### config.mk
export PLATFORM = ihp-sg13g2
export DESIGN_NAME = timer_count_core
export DESIGN_NICKNAME = d
export VERILOG_FILES = /design/src/rtl/timer_count_core.sv
export SDC_FILE = /design/constraint.sdc
export NUM_CORES = 1
export LEC_CHECK = 0
export ABC_AREA = 1
export BUFFER_PORTS_ARGS = -buffer_cell sg13g2_buf_2
export CORE_UTILIZATION = 53
export CTS_BUF_LIST = sg13g2_buf_8
export DETAILED_ROUTE_END_ITERATION = 10
export PLACE_DENSITY = 0.84
export SETUP_SLACK_MARGIN = 0.3
export SLEW_MARGIN = 20
export SYNTH_ARGS = -nofsm -noshare
export SYNTH_HDL_FRONTEND = slang
export SYNTH_SLANG_ARGS = --single-unit
### constraint.sdc
create_clock -name sys_clk -period 2.99 [get_ports sys_clk]
set_input_delay 0 -clock sys_clk [delete_from_list [all_inputs] [get_ports sys_clk]]
set_output_delay 0 -clock sys_clk [all_outputs]
set_load 0.05 [all_outputs]
### src/rtl/timer_count_core.sv
// Timer counter core: loadable up-counter with compare match, wrap status,
// debug halt handling and a masked interrupt line.
module timer_count_core #(
    parameter int unsigned CNT_W = 64
) (
    input  logic             sys_clk,
    input  logic             sys_rst_n,
    input  logic             cnt_en,
    input  logic             timer_en,
    input  logic             halt_req,
    input  logic             dbg_mode,
    input  logic             cnt_wr,
    input  logic [CNT_W-1:0] cnt_wdata,
    input  logic             cmp_wr,
    input  logic [CNT_W-1:0] cmp_wdata,
    input  logic             int_en,
    input  logic             int_clr,
    input  logic             ovf_clr,
    output logic [CNT_W-1:0] cnt,
    output logic [CNT_W-1:0] cmp,
    output logic             int_st,
    output logic             ovf_st,
    output logic             tim_int,
    output logic             halt_ack
);

    localparam logic [CNT_W-1:0] ALL_ONES = '1;

    logic [CNT_W-1:0] cnt_q, cnt_d;
    logic [CNT_W-1:0] cmp_q, cmp_d;
    logic             int_st_q, int_st_d;
    logic             ovf_st_q, ovf_st_d;
    logic             halt_ack_q, halt_ack_d;
    logic             tim_en_q, tim_en_d;

    logic halted_c;
    logic inc_c;
    logic fall_c;
    logic wrap_c;
    logic match_c;

    // Qualified count enable; halt only takes effect in debug mode
    always_comb begin
        halted_c = halt_req & dbg_mode;
        inc_c    = cnt_en & timer_en & ~halted_c;
        fall_c   = tim_en_q & ~timer_en;
        wrap_c   = inc_c & ~cnt_wr & ~fall_c & (cnt_q == ALL_ONES);
        match_c  = (cnt_q == cmp_q);
    end

    // Next-state: register write beats enable-drop clear beats increment
    always_comb begin
        cnt_d      = cnt_q;
        cmp_d      = cmp_q;
        int_st_d   = int_st_q;
        ovf_st_d   = ovf_st_q;
        halt_ack_d = halted_c;
        tim_en_d   = timer_en;

        if (cnt_wr) begin
            cnt_d = cnt_wdata;
        end else if (fall_c) begin
            cnt_d = '0;
        end else if (inc_c) begin
            cnt_d = cnt_q + CNT_W'(1);
        end

        if (cmp_wr) begin
            cmp_d = cmp_wdata;
        end

        // Status set has priority over the write-1-to-clear pulse
        if (match_c) begin
            int_st_d = 1'b1;
        end else if (int_clr) begin
            int_st_d = 1'b0;
        end

        if (wrap_c) begin
            ovf_st_d = 1'b1;
        end else if (ovf_clr) begin
            ovf_st_d = 1'b0;
        end
    end

    always_ff @(posedge sys_clk or negedge sys_rst_n) begin
        if (!sys_rst_n) begin
            cnt_q      <= '0;
            cmp_q      <= ALL_ONES;
            int_st_q   <= 1'b0;
            ovf_st_q   <= 1'b0;
            halt_ack_q <= 1'b0;
            tim_en_q   <= 1'b0;
        end else begin
            cnt_q      <= cnt_d;
            cmp_q      <= cmp_d;
            int_st_q   <= int_st_d;
            ovf_st_q   <= ovf_st_d;
            halt_ack_q <= halt_ack_d;
            tim_en_q   <= tim_en_d;
        end
    end

    assign cnt      = cnt_q;
    assign cmp      = cmp_q;
    assign int_st   = int_st_q;
    assign ovf_st   = ovf_st_q;
    assign halt_ack = halt_ack_q;
    // Only the interrupt mask reaches the output combinationally
    assign tim_int  = int_st_q & int_en;

endmodule

==> results of run 1 <==
cell type report:
type / instances / area share
Clock inverter: 5 / 0.00135
Timing Repair Buffer: 573 / 0.295
Inverter: 162 / 0.0438
Clock buffer: 49 / 0.0573
Sequential cell: 132 / 0.321
Multi-Input combinational cell: 601 / 0.282
synth_stat cells (all sizes together):
cell type / instances
xnor2: 31
a21oi: 145
nand4: 12
dfrbpq: 132
a221oi: 6
a22oi: 69
nand3: 53
inv: 162
o21ai: 22
nor3: 18
nand3b: 4
nand2: 94
a21o: 2
nor2: 104
xor2: 14
and2: 1
buf: 46
nor2b: 1
nor4: 15
and4: 1
nand2b: 9
sequential cells by signal, indices dropped and copies added, names as in the netlist:
| register | flops |
|---|---|
| tim_en_q | 1 |
| int_st | 1 |
| cnt | 64 |
| halt_ack | 1 |
| ovf_st | 1 |
| cmp | 64 |
through the flow:
stage | cell area (sq um) | TNS [ns] | power, mW
finish | 20200 | -0.177 | 5.81
global route | 20200 | -2.37 | 5.97
CTS | 20000 | 0 | 5.72
detailed placement | 16100 | 0 | 3.81
global placement | 16100 | 0 | 3.79
floorplan | 13300 | 0 | 3.37
layout by cell type, fill, tap and decap left out:
master,instances
inv_2,1
buf_2,287
dfrbpq_2,4
dlygate4sd3_1,138
buf_1,146
a22oi_1,69
buf_4,2
nor4_1,13
nor2_2,2
nand3b_1,4
nor2_1,102
and4_1,1
nor2b_2,1
inv_1,166
nand2_2,4
dfrbpq_1,128
nand2_1,90
buf_8,49
a21oi_1,145
nor3_2,10
a221oi_1,6
nand4_1,12
and2_1,1
a21o_1,2
nand2b_1,8
nor3_1,8
nor4_2,2
xor2_1,14
o21ai_1,22
xnor2_1,31
nand3_1,53
nand2b_2,1
power breakdown:
part / switching, mW / internal [mW]
logic: 0.817 / 0.429
registers: 0.161 / 2.57
clock network: 0.628 / 1.20
total: 1.61 / 4.20
worst max-delay path: cells and delay by family (launching register included):
kind                   cells  cell delay, ns
DFF                        1            0.20
AOI/OAI and AO/OA          1            0.10
and+or+nand+nor            8            0.86
buffers and inverters     25            1.78
how the worst max path moves through the flow:
stage           start      end  slack, ns  cells after the start
3_5_place_dp   cnt[0]  cnt[63]       0.04                     18
6_report       cnt[1]  cnt[13]      -0.07                     34
5_1_grt        cnt[1]  cnt[13]      -0.23                     34
4_1_cts        cnt[1]  cnt[58]       0.23                     21
3_3_place_gp   cnt[0]  cnt[61]       0.24                     18
2_1_floorplan  cnt[2]  cnt[58]       0.35                     18
layer usage:
layer   wire length [um]  up-vias  global-route usage
Metal5               122        -                   0
Metal4              7050       30              0.0354
Metal3             19200      867               0.234
Metal2             21800     4498               0.419
Metal1                 -     4405                   -
cells by family after synthesis:
group           Yosys count  synth area share
buf+inv                 208            0.0913
xor+xnor                 45            0.0490
flops                   132             0.486
simple gates            312             0.196
compound gates          244             0.178
what timing repair did:
item,4_1_cts,5_1_grt
endpoints found under the setup margin,17,42
hold buffers,138,0
pin swaps,7,14
endpoints found under the hold margin,134,0
gates resized for setup,4,20
setup buffers,63,15
==> results.py, run 1 <==
metrics = {
    "sta": {
        "final.period_utilization": 1.02,
        "max_freq_mhz": 327,
        "setup_slack_ns": -0.0728,
        "drv_slew": 0,
        "hold_slack_ns": 0.0577,
        "slew_headroom": 0.849,
        "setup_viol": 3,
        "hold_viol": 0,
        "drv_fanout": 1,
        "rsz0062_at_grt": "true",
        "min_period_ns": 3.06,
        "tightest_slew_ns": 0.379,
        "finClkSkew_ns": 0.0150,
    },
    "worst_setup_path": {
        "reg2reg_from": "cnt[1]",
        "ff2ff_path_depth": 34,
        "crit_arrival_ns": 3.24,
        "slowest_delay_ns": 0.20,
        "worstSetupPathType": "reg2reg",
        "worstPathMaxFanout": 3,
        "cp_common_cell": "buf_1",
        "slowest_stage": "dfrbpq_2",
        "cp-start-kind": "flop",
        "ff2ff_setup_slack_ns": -0.07,
        "crit_required_ns": 3.16,
        "endpoint_kind": "flop",
        "rr_endpoint": "cnt[13]",
    },
    "floorplanning": {
        "taps": 0,
        "io_pins": 271,
        "die-area_sq_um": 37500,
        "row_count": 41,
        "die_w_um": 194,
        "dieHeight_um": 194,
        "core-area_sq_um": 24500,
        "initial_utilization": 0.544,
    },
    "logic_synthesis": {
        "synthDominantCellAreaShare": 0.486,
        "postSynthAreaPerCell_sq_um": 14.2,
        "synth.yosys.seq_area_share": 0.486,
        "ys_warn_count": 1,
        "yosysUniqueCellTypes": 24,
        "yosys.area.top_type": "dfrbpq_1",
        "synth-seq-cells": 132,
        "synthesis.area_sq_um": 13300,
        "syn_inst": 941,
        "synth_area_leaders": "dfrbpq_1 (49%), a21oi_1 (9.9%), inv_1 (6.6%), a22oi_1 (5.6%), nor2_1 (5.6%)",
        "syn_nets": 1080,
    },
    "worst_hold_path": {
        "holdCritPathClass": "in2reg",
        "min-delay-start": "cnt_en",
        "min_path_cells": 5,
        "min_to": "ovf_st",
    },
    "place": {
        "dp_hpwl_um": 32400,
        "io_buffers": 270,
        "gp_congestion": 0.579,
        "dp_cells": 1252,
        "pre_cts_slack_ns": 0.0414,
    },
    "clock_network": {
        "cts_buffers": 49,
        "clkSinkCount": 132,
        "cts_root_buf": "buf_8",
        "htreeDepth": 5,
        "cts_buffer_depth": 3,
        "worstSkewPairLatency_ns": 0.31,
        "cts_tree": "built",
        "path_clk_slew_ns": 0.03,
    },
    "route": {
        "drc_errors": 0,
        "drt_iter0_markers": 1012,
        "vias": 9800,
        "first_pass_iters": 7,
        "drt_wl_total_um": 48200,
        "drtAntennaViolNets": 0,
        "wire_per_inst_um": 31.6,
        "viasPerCell": 6.44,
    },
    "grt": {
        "grt_usage": 0.166,
        "grt-ovfl-total": 0,
        "first_global_vias": 9059,
        "grt_antenna_before_repair": 0,
        "grt_pass1_wl_um": 68600,
        "grt_max_degree": 17,
    },
    "power": {
        "irDropWorstVdd_v": 0.00715,
        "leakage_nw": 476,
        "powerDensity_nw_per_um2": 288,
    },
    "final_layout": {
        "stdcell_count": 1522,
        "fillers": 822,
        "diodes": 0,
        "fin_util": 0.825,
        "area_delta_synth_final_pct": 51.5,
        "multi_input_area_sq_um": 5700,
        "finalNetCount": 1658,
        "ff_latch_area_sq_um": 6470,
        "drive_above_1_share": 0.239,
    },
    "flow_run": {
        "cap_viol_max_count": 0,
    },
    "run_status": {
        "violations": "fanout limit, setup timing",
        "outcome": "complete, but fails checks",
    },
}
(Power assumes the default switching activity.)
==> run 2, diff against run 1 <==
--- a/config.mk
+++ b/config.mk
@@ -5,12 +5,11 @@
 export SDC_FILE = /design/constraint.sdc
 export NUM_CORES = 1
 export LEC_CHECK = 0
-export ABC_AREA = 1
 export BUFFER_PORTS_ARGS = -buffer_cell sg13g2_buf_2
-export CORE_UTILIZATION = 53
+export CORE_UTILIZATION = 54
 export CTS_BUF_LIST = sg13g2_buf_8
 export DETAILED_ROUTE_END_ITERATION = 10
-export PLACE_DENSITY = 0.84
+export PLACE_DENSITY = 0.83
 export SETUP_SLACK_MARGIN = 0.3
 export SLEW_MARGIN = 20
 export SYNTH_ARGS = -nofsm -noshare
==> results.py, run 2 <==
metrics = {
    "run_status": {
        "outcome": "complete, but fails checks",
        "violations": "fanout limit",
    },
    "worst_setup_path": {
        "endpoint_kind": "flop",
        "worstSetupPathType": "reg2reg",
        "worstPathMaxFanout": 7,
        "cp-start-kind": "flop",
        "crit_arrival_ns": 2.24,
        "crit_required_ns": 3.16,
    },
    "clock_network": {
        "worstSkewPairLatency_ns": 0.31,
        "cts_tree": "built",
        "cts.repair.resized": 0,
        "cts_root_buf": "buf_8",
        "htreeDepth": 5,
        "path_clk_slew_ns": 0.03,
        "clkSinkCount": 132,
        "post-cts-setup-buffers": 0,
        "cts_buffers": 49,
        "cts_buffer_depth": 3,
        "ctsHoldBuffers": 136,
    },
    "place": {
        "dp_cells": 1251,
        "dpl_cell_area_sq_um": 16800,
        "dp_hpwl_um": 33800,
        "io_buffers": 270,
        "gp_congestion": 0.588,
    },
    "final_layout": {
        "ff_latch_area_sq_um": 6470,
        "finalNetCount": 1577,
        "fillers": 1096,
        "fin_util": 0.756,
        "multi_input_area_sq_um": 6720,
        "area_delta_synth_final_pct": 37.7,
        "finalInstanceArea_sq_um": 20200,
        "layout_commonest_cell": "buf_2",
        "final_cell_mix": "buf_2 (271), dlygate4sd3_1 (136), dfrbpq_1 (132)",
        "stdcell_count": 1440,
        "drive_above_1_share": 0.228,
        "diodes": 0,
    },
    "sta": {
        "hold_slack_ns": 0.0344,
        "setup_viol": 0,
        "final.period_utilization": 0.692,
        "drv_fanout": 1,
        "slew_headroom": 0.782,
        "max_freq_mhz": 484,
        "setup_tns_ns": 0,
        "tightest_slew_ns": 0.545,
        "finClkSkew_ns": 0.0123,
        "drv_slew": 0,
        "rsz0062_at_grt": "false",
        "hold_viol": 0,
        "min_period_ns": 2.07,
    },
    "floorplanning": {
        "taps": 0,
        "die-area_sq_um": 39900,
        "io_pins": 271,
        "row_count": 43,
        "die_w_um": 200,
        "initial_utilization": 0.549,
        "dieHeight_um": 200,
        "core-area_sq_um": 26700,
    },
    "route": {
        "wire_per_inst_um": 32.9,
        "drt_iter0_markers": 966,
        "first_pass_iters": 5,
        "drtAntennaViolNets": 0,
        "drc_errors": 0,
        "drt_wl_total_um": 47400,
        "viasPerCell": 6.58,
        "vias": 9480,
    },
    "flow_run": {
        "cap_viol_max_count": 0,
    },
    "power": {
        "powerDensity_nw_per_um2": 271,
        "leakage_nw": 588,
        "irDropWorstVdd_v": 0.00619,
    },
    "logic_synthesis": {
        "ys_warn_count": 1,
        "synthesis.area_sq_um": 14700,
        "yosys.area.top_type": "dfrbpq_1",
        "ys.flop_type": "dfrbpq_1",
        "syn_nets": 1134,
        "synthDominantCellAreaShare": 0.441,
        "postSynthAreaPerCell_sq_um": 14.7,
        "synth.yosys.seq_area_share": 0.441,
        "synth-seq-cells": 132,
        "syn_inst": 995,
        "synth_common_cells": "dfrbpq_1 (132), a21oi_1 (103), inv_1 (91)",
        "yosysMostFrequentCell": "dfrbpq_1",
        "yosysUniqueCellTypes": 30,
        "synth_area_leaders": "dfrbpq_1 (44%), a21oi_1 (6.4%), xor2_1 (6.3%), nor2_1 (4.5%), nand2_1 (4.1%)",
    },
    "worst_hold_path": {
        "holdCritPathClass": "in2reg",
    },
    "grt": {
        "grt_pass1_wl_um": 68800,
        "grt_usage": 0.155,
        "grt_antenna_before_repair": 0,
        "first_global_vias": 9065,
        "grt-ovfl-total": 0,
        "grt_max_degree": 17,
    },
}
[run 2: cells by family (layout without fill, tap and decap cells)]
family,Yosys count,after routing,share of synthesized area
compound gates,226,226,0.155
xor+xnor,65,65,0.0644
buf+inv,195,640,0.101
flops,132,132,0.441
simple gates,377,377,0.239
[run 2: area by class of cell]
| class | instances | area share |
|---|---|---|
| clock buffers | 49 | 0.0573 |
| inverters | 91 | 0.0245 |
| clock inverters | 4 | 0.00108 |
| multi-input cells | 668 | 0.333 |
| flip-flops and latches | 132 | 0.320 |
| repair buffers | 496 | 0.264 |
[run 2: final timing paths]
path,start,endpoint,slack [ns],cells after the start
worst max-delay path,cnt[18],cnt[36],0.92,6
worst min-delay path,cnt_wdata[52],cnt[52],0.03,4
worst max register to register,cnt[18],cnt[36],0.92,6
worst min register to register,cmp[62],cmp[62],0.33,2
max in group asynchronous,sys_rst_n,cnt[16],1.64,6
min in group asynchronous,sys_rst_n,cmp[49],0.30,2
[run 2: critical path, stage by stage (launching register included)]
cell and delay (ns):
dfrbpq_1 0.25, nand4_1 0.42, or4_1 0.36, nor4_1 0.40
buf_1 0.27, a21oi_1 0.12, o21ai_1 0.12
[run 2: stage by stage]
| step | power (mW) | worst slack (ns) |
|---|---|---|
| floorplan | 3.18 | 1.40 |
| global placement | 3.49 | 1.14 |
| detailed placement | 3.50 | 1.06 |
| CTS | 5.41 | 1.01 |
| global route | 5.60 | 0.806 |
| finish | 5.46 | 0.922 |
[run 2: per-layer routing]
layer / wire length, um / vias to the layer above / GRT usage
Metal2: 22000 / 4468 / 0.376
Metal4: 4220 / 27 / 0.0135
Metal3: 21000 / 596 / 0.244
Metal5: 146 / - / 0
Metal1: - / 4389 / -
[run 2: power by group]
part | switching (mW) | internal [mW] | total (mW)
Sequential | 0.161 | 2.53 | 2.69
Clock | 0.628 | 1.20 | 1.83
Combinational | 0.576 | 0.367 | 0.943
Total | 1.36 | 4.10 | 5.46
==> run 3, diff against run 2 <==
--- a/config.mk
+++ b/config.mk
@@ -5,11 +5,12 @@
 export SDC_FILE = /design/constraint.sdc
 export NUM_CORES = 1
 export LEC_CHECK = 0
+export ABC_AREA = 1
 export BUFFER_PORTS_ARGS = -buffer_cell sg13g2_buf_2
-export CORE_UTILIZATION = 54
+export CORE_UTILIZATION = 48
 export CTS_BUF_LIST = sg13g2_buf_8
 export DETAILED_ROUTE_END_ITERATION = 10
-export PLACE_DENSITY = 0.83
+export PLACE_DENSITY = 0.8
 export SETUP_SLACK_MARGIN = 0.3
 export SLEW_MARGIN = 20
 export SYNTH_ARGS = -nofsm -noshare
==> constraint.sdc (replaced) <==
create_clock -name sys_clk -period 1.8 [get_ports sys_clk]
set_input_delay 0 -clock sys_clk [delete_from_list [all_inputs] [get_ports sys_clk]]
set_output_delay 0 -clock sys_clk [all_outputs]
set_load 0.05 [all_outputs]
==> results.py, run 3 (synthesis results as in run 1) <==
metrics = {
    "place": {
        "dp_cells": 1347,
        "pre_cts_slack_ns": -0.820,
        "dp_hpwl_um": 34000,
        "dpl_cell_area_sq_um": 16800,
        "io_buffers": 270,
        "gp_congestion": 0.586,
    },
    "sta": {
        "drv_slew": 0,
        "tightest_slew_ns": 0.385,
        "max_freq_mhz": 319,
        "finClkSkew_ns": 0.00607,
        "drv_fanout": 1,
        "final.period_utilization": 1.74,
        "slew_headroom": 0.846,
        "setup_viol": 51,
        "hold_viol": 0,
        "setup_tns_ns": -45.82,
        "rsz0062_at_grt": "true",
        "setup_slack_ns": -1.33,
        "min_period_ns": 3.13,
    },
    "floorplanning": {
        "dieHeight_um": 202,
        "die_w_um": 202,
        "die-area_sq_um": 40600,
        "taps": 0,
        "io_pins": 271,
        "row_count": 43,
        "initial_utilization": 0.493,
        "core-area_sq_um": 27000,
    },
    "worst_setup_path": {
        "crit_required_ns": 1.98,
        "worstSetupPathType": "reg2reg",
        "worstPathMaxFanout": 2,
        "crit_arrival_ns": 3.31,
        "slowest_delay_ns": 0.18,
        "endpoint_kind": "flop",
        "slowest_stage": "dfrbpq_2",
        "cp_common_cell": "buf_2",
        "cp-start-kind": "flop",
        "ff2ff_path_depth": 36,
    },
    "final_layout": {
        "finalNetCount": 1735,
        "finalInstanceArea_sq_um": 21200,
        "fillers": 991,
        "diodes": 0,
        "stdcell_count": 1599,
        "multi_input_area_sq_um": 5910,
        "area_delta_synth_final_pct": 59.1,
        "final_cell_mix": "buf_2 (313), buf_1 (189), inv_1 (152)",
        "drive_above_1_share": 0.290,
        "layout_commonest_cell": "buf_2",
        "ff_latch_area_sq_um": 6470,
    },
    "grt": {
        "grt-ovfl-total": 0,
        "grt_antenna_before_repair": 0,
        "grt-busiest-layer": "Metal2",
        "grt_max_degree": 17,
        "metal4_usage": 0.0345,
        "grt_usage": 0.158,
        "first_global_vias": 9388,
        "grt_use_metal3": 0.224,
        "gr-usage-metal2": 0.392,
        "grt_pass1_wl_um": 70300,
    },
    "worst_hold_path": {
        "holdCritPathClass": "in2reg",
        "min_path_cells": 4,
    },
    "clock_network": {
        "cts_buffer_depth": 3,
        "cts_tree": "built",
        "cts_root_buf": "buf_8",
        "clkSinkCount": 132,
        "cts_buffers": 49,
        "worstSkewPairLatency_ns": 0.31,
        "htreeDepth": 5,
        "path_clk_slew_ns": 0.03,
    },
    "route": {
        "metal4_length_um": 7600,
        "drtAntennaViolNets": 0,
        "wl_metal3_um": 20400,
        "wirelength_metal2_um": 23200,
        "first_pass_iters": 4,
        "drt_wl_total_um": 51500,
        "drt_iter0_markers": 1010,
        "viasPerCell": 6.34,
        "drc_errors": 0,
        "wire_per_inst_um": 32.2,
        "vias": 10100,
    },
    "run_status": {
        "violations": "fanout limit, setup timing",
        "outcome": "complete, but fails checks",
    },
    "power": {
        "powerDensity_nw_per_um2": 460,
        "irDropWorstVdd_v": 0.00976,
        "leakage_nw": 578,
    },
    "flow_run": {
        "cap_viol_max_count": 0,
    },
}
-- run 3: stage by stage --
stage / util / power [mW] / hold WS (ns)
floorplan: - / 5.60 / 0.0322
CTS: 0.765 / 9.58 / 0.0323
finish: 0.785 / 9.75 / 0.0357
detailed placement: 0.624 / 6.42 / 0.107
global route: 0.785 / 10.0 / 0.0263
global placement: 0.624 / 6.38 / 0.107
-- run 3: critical path: cells and delay by family (launching register included) --
| kind | cells | cell delay (ns) |
|---|---|---|
| AO/OA/AOI/OAI | 2 | 0.16 |
| AND/OR/NAND/NOR | 4 | 0.48 |
| buffers and inverters | 30 | 2.18 |
| flip-flops | 1 | 0.18 |
-- run 3: cell type report --
type	count	share of cell area
Clock inverter	5	0.00128
Timing Repair Buffer	650	0.316
Sequential cell	132	0.305
Clock buffer	49	0.0545
Multi-Input combinational cell	601	0.279
Inverter	162	0.0441
-- run 3: where the power goes --
part	internal, mW	switching [mW]
clock	2.00	1.03
combinational	0.761	1.47
sequential	4.28	0.216
total	7.03	2.71
-- run 3: repair_timing --
action,in CTS,in global routing
pin swaps,14,39
setup endpoints to repair,48,57
hold endpoints to repair,132,0
setup buffers,46,19
resized for setup,35,90
hold buffers,133,0
-- run 3: worst paths after layout --
path | start | to | slack, ns
worst min register to register | cmp[28] | cmp[28] | 0.32
max in group asynchronous | sys_rst_n | cnt[5] | 1.19
worst min-delay path | cnt_en | cnt[1] | 0.04
worst max register to register | cnt[1] | cnt[9] | -1.33
worst max-delay path | cnt[1] | cnt[9] | -1.33
min in group asynchronous | sys_rst_n | cmp[34] | 0.05
-- run 3: per-layer routing --
metal	share of wire	up-vias
Metal5	0.0064	-
Metal2	0.45	4677
Metal4	0.15	24
Metal3	0.40	869
Metal1	-	4563
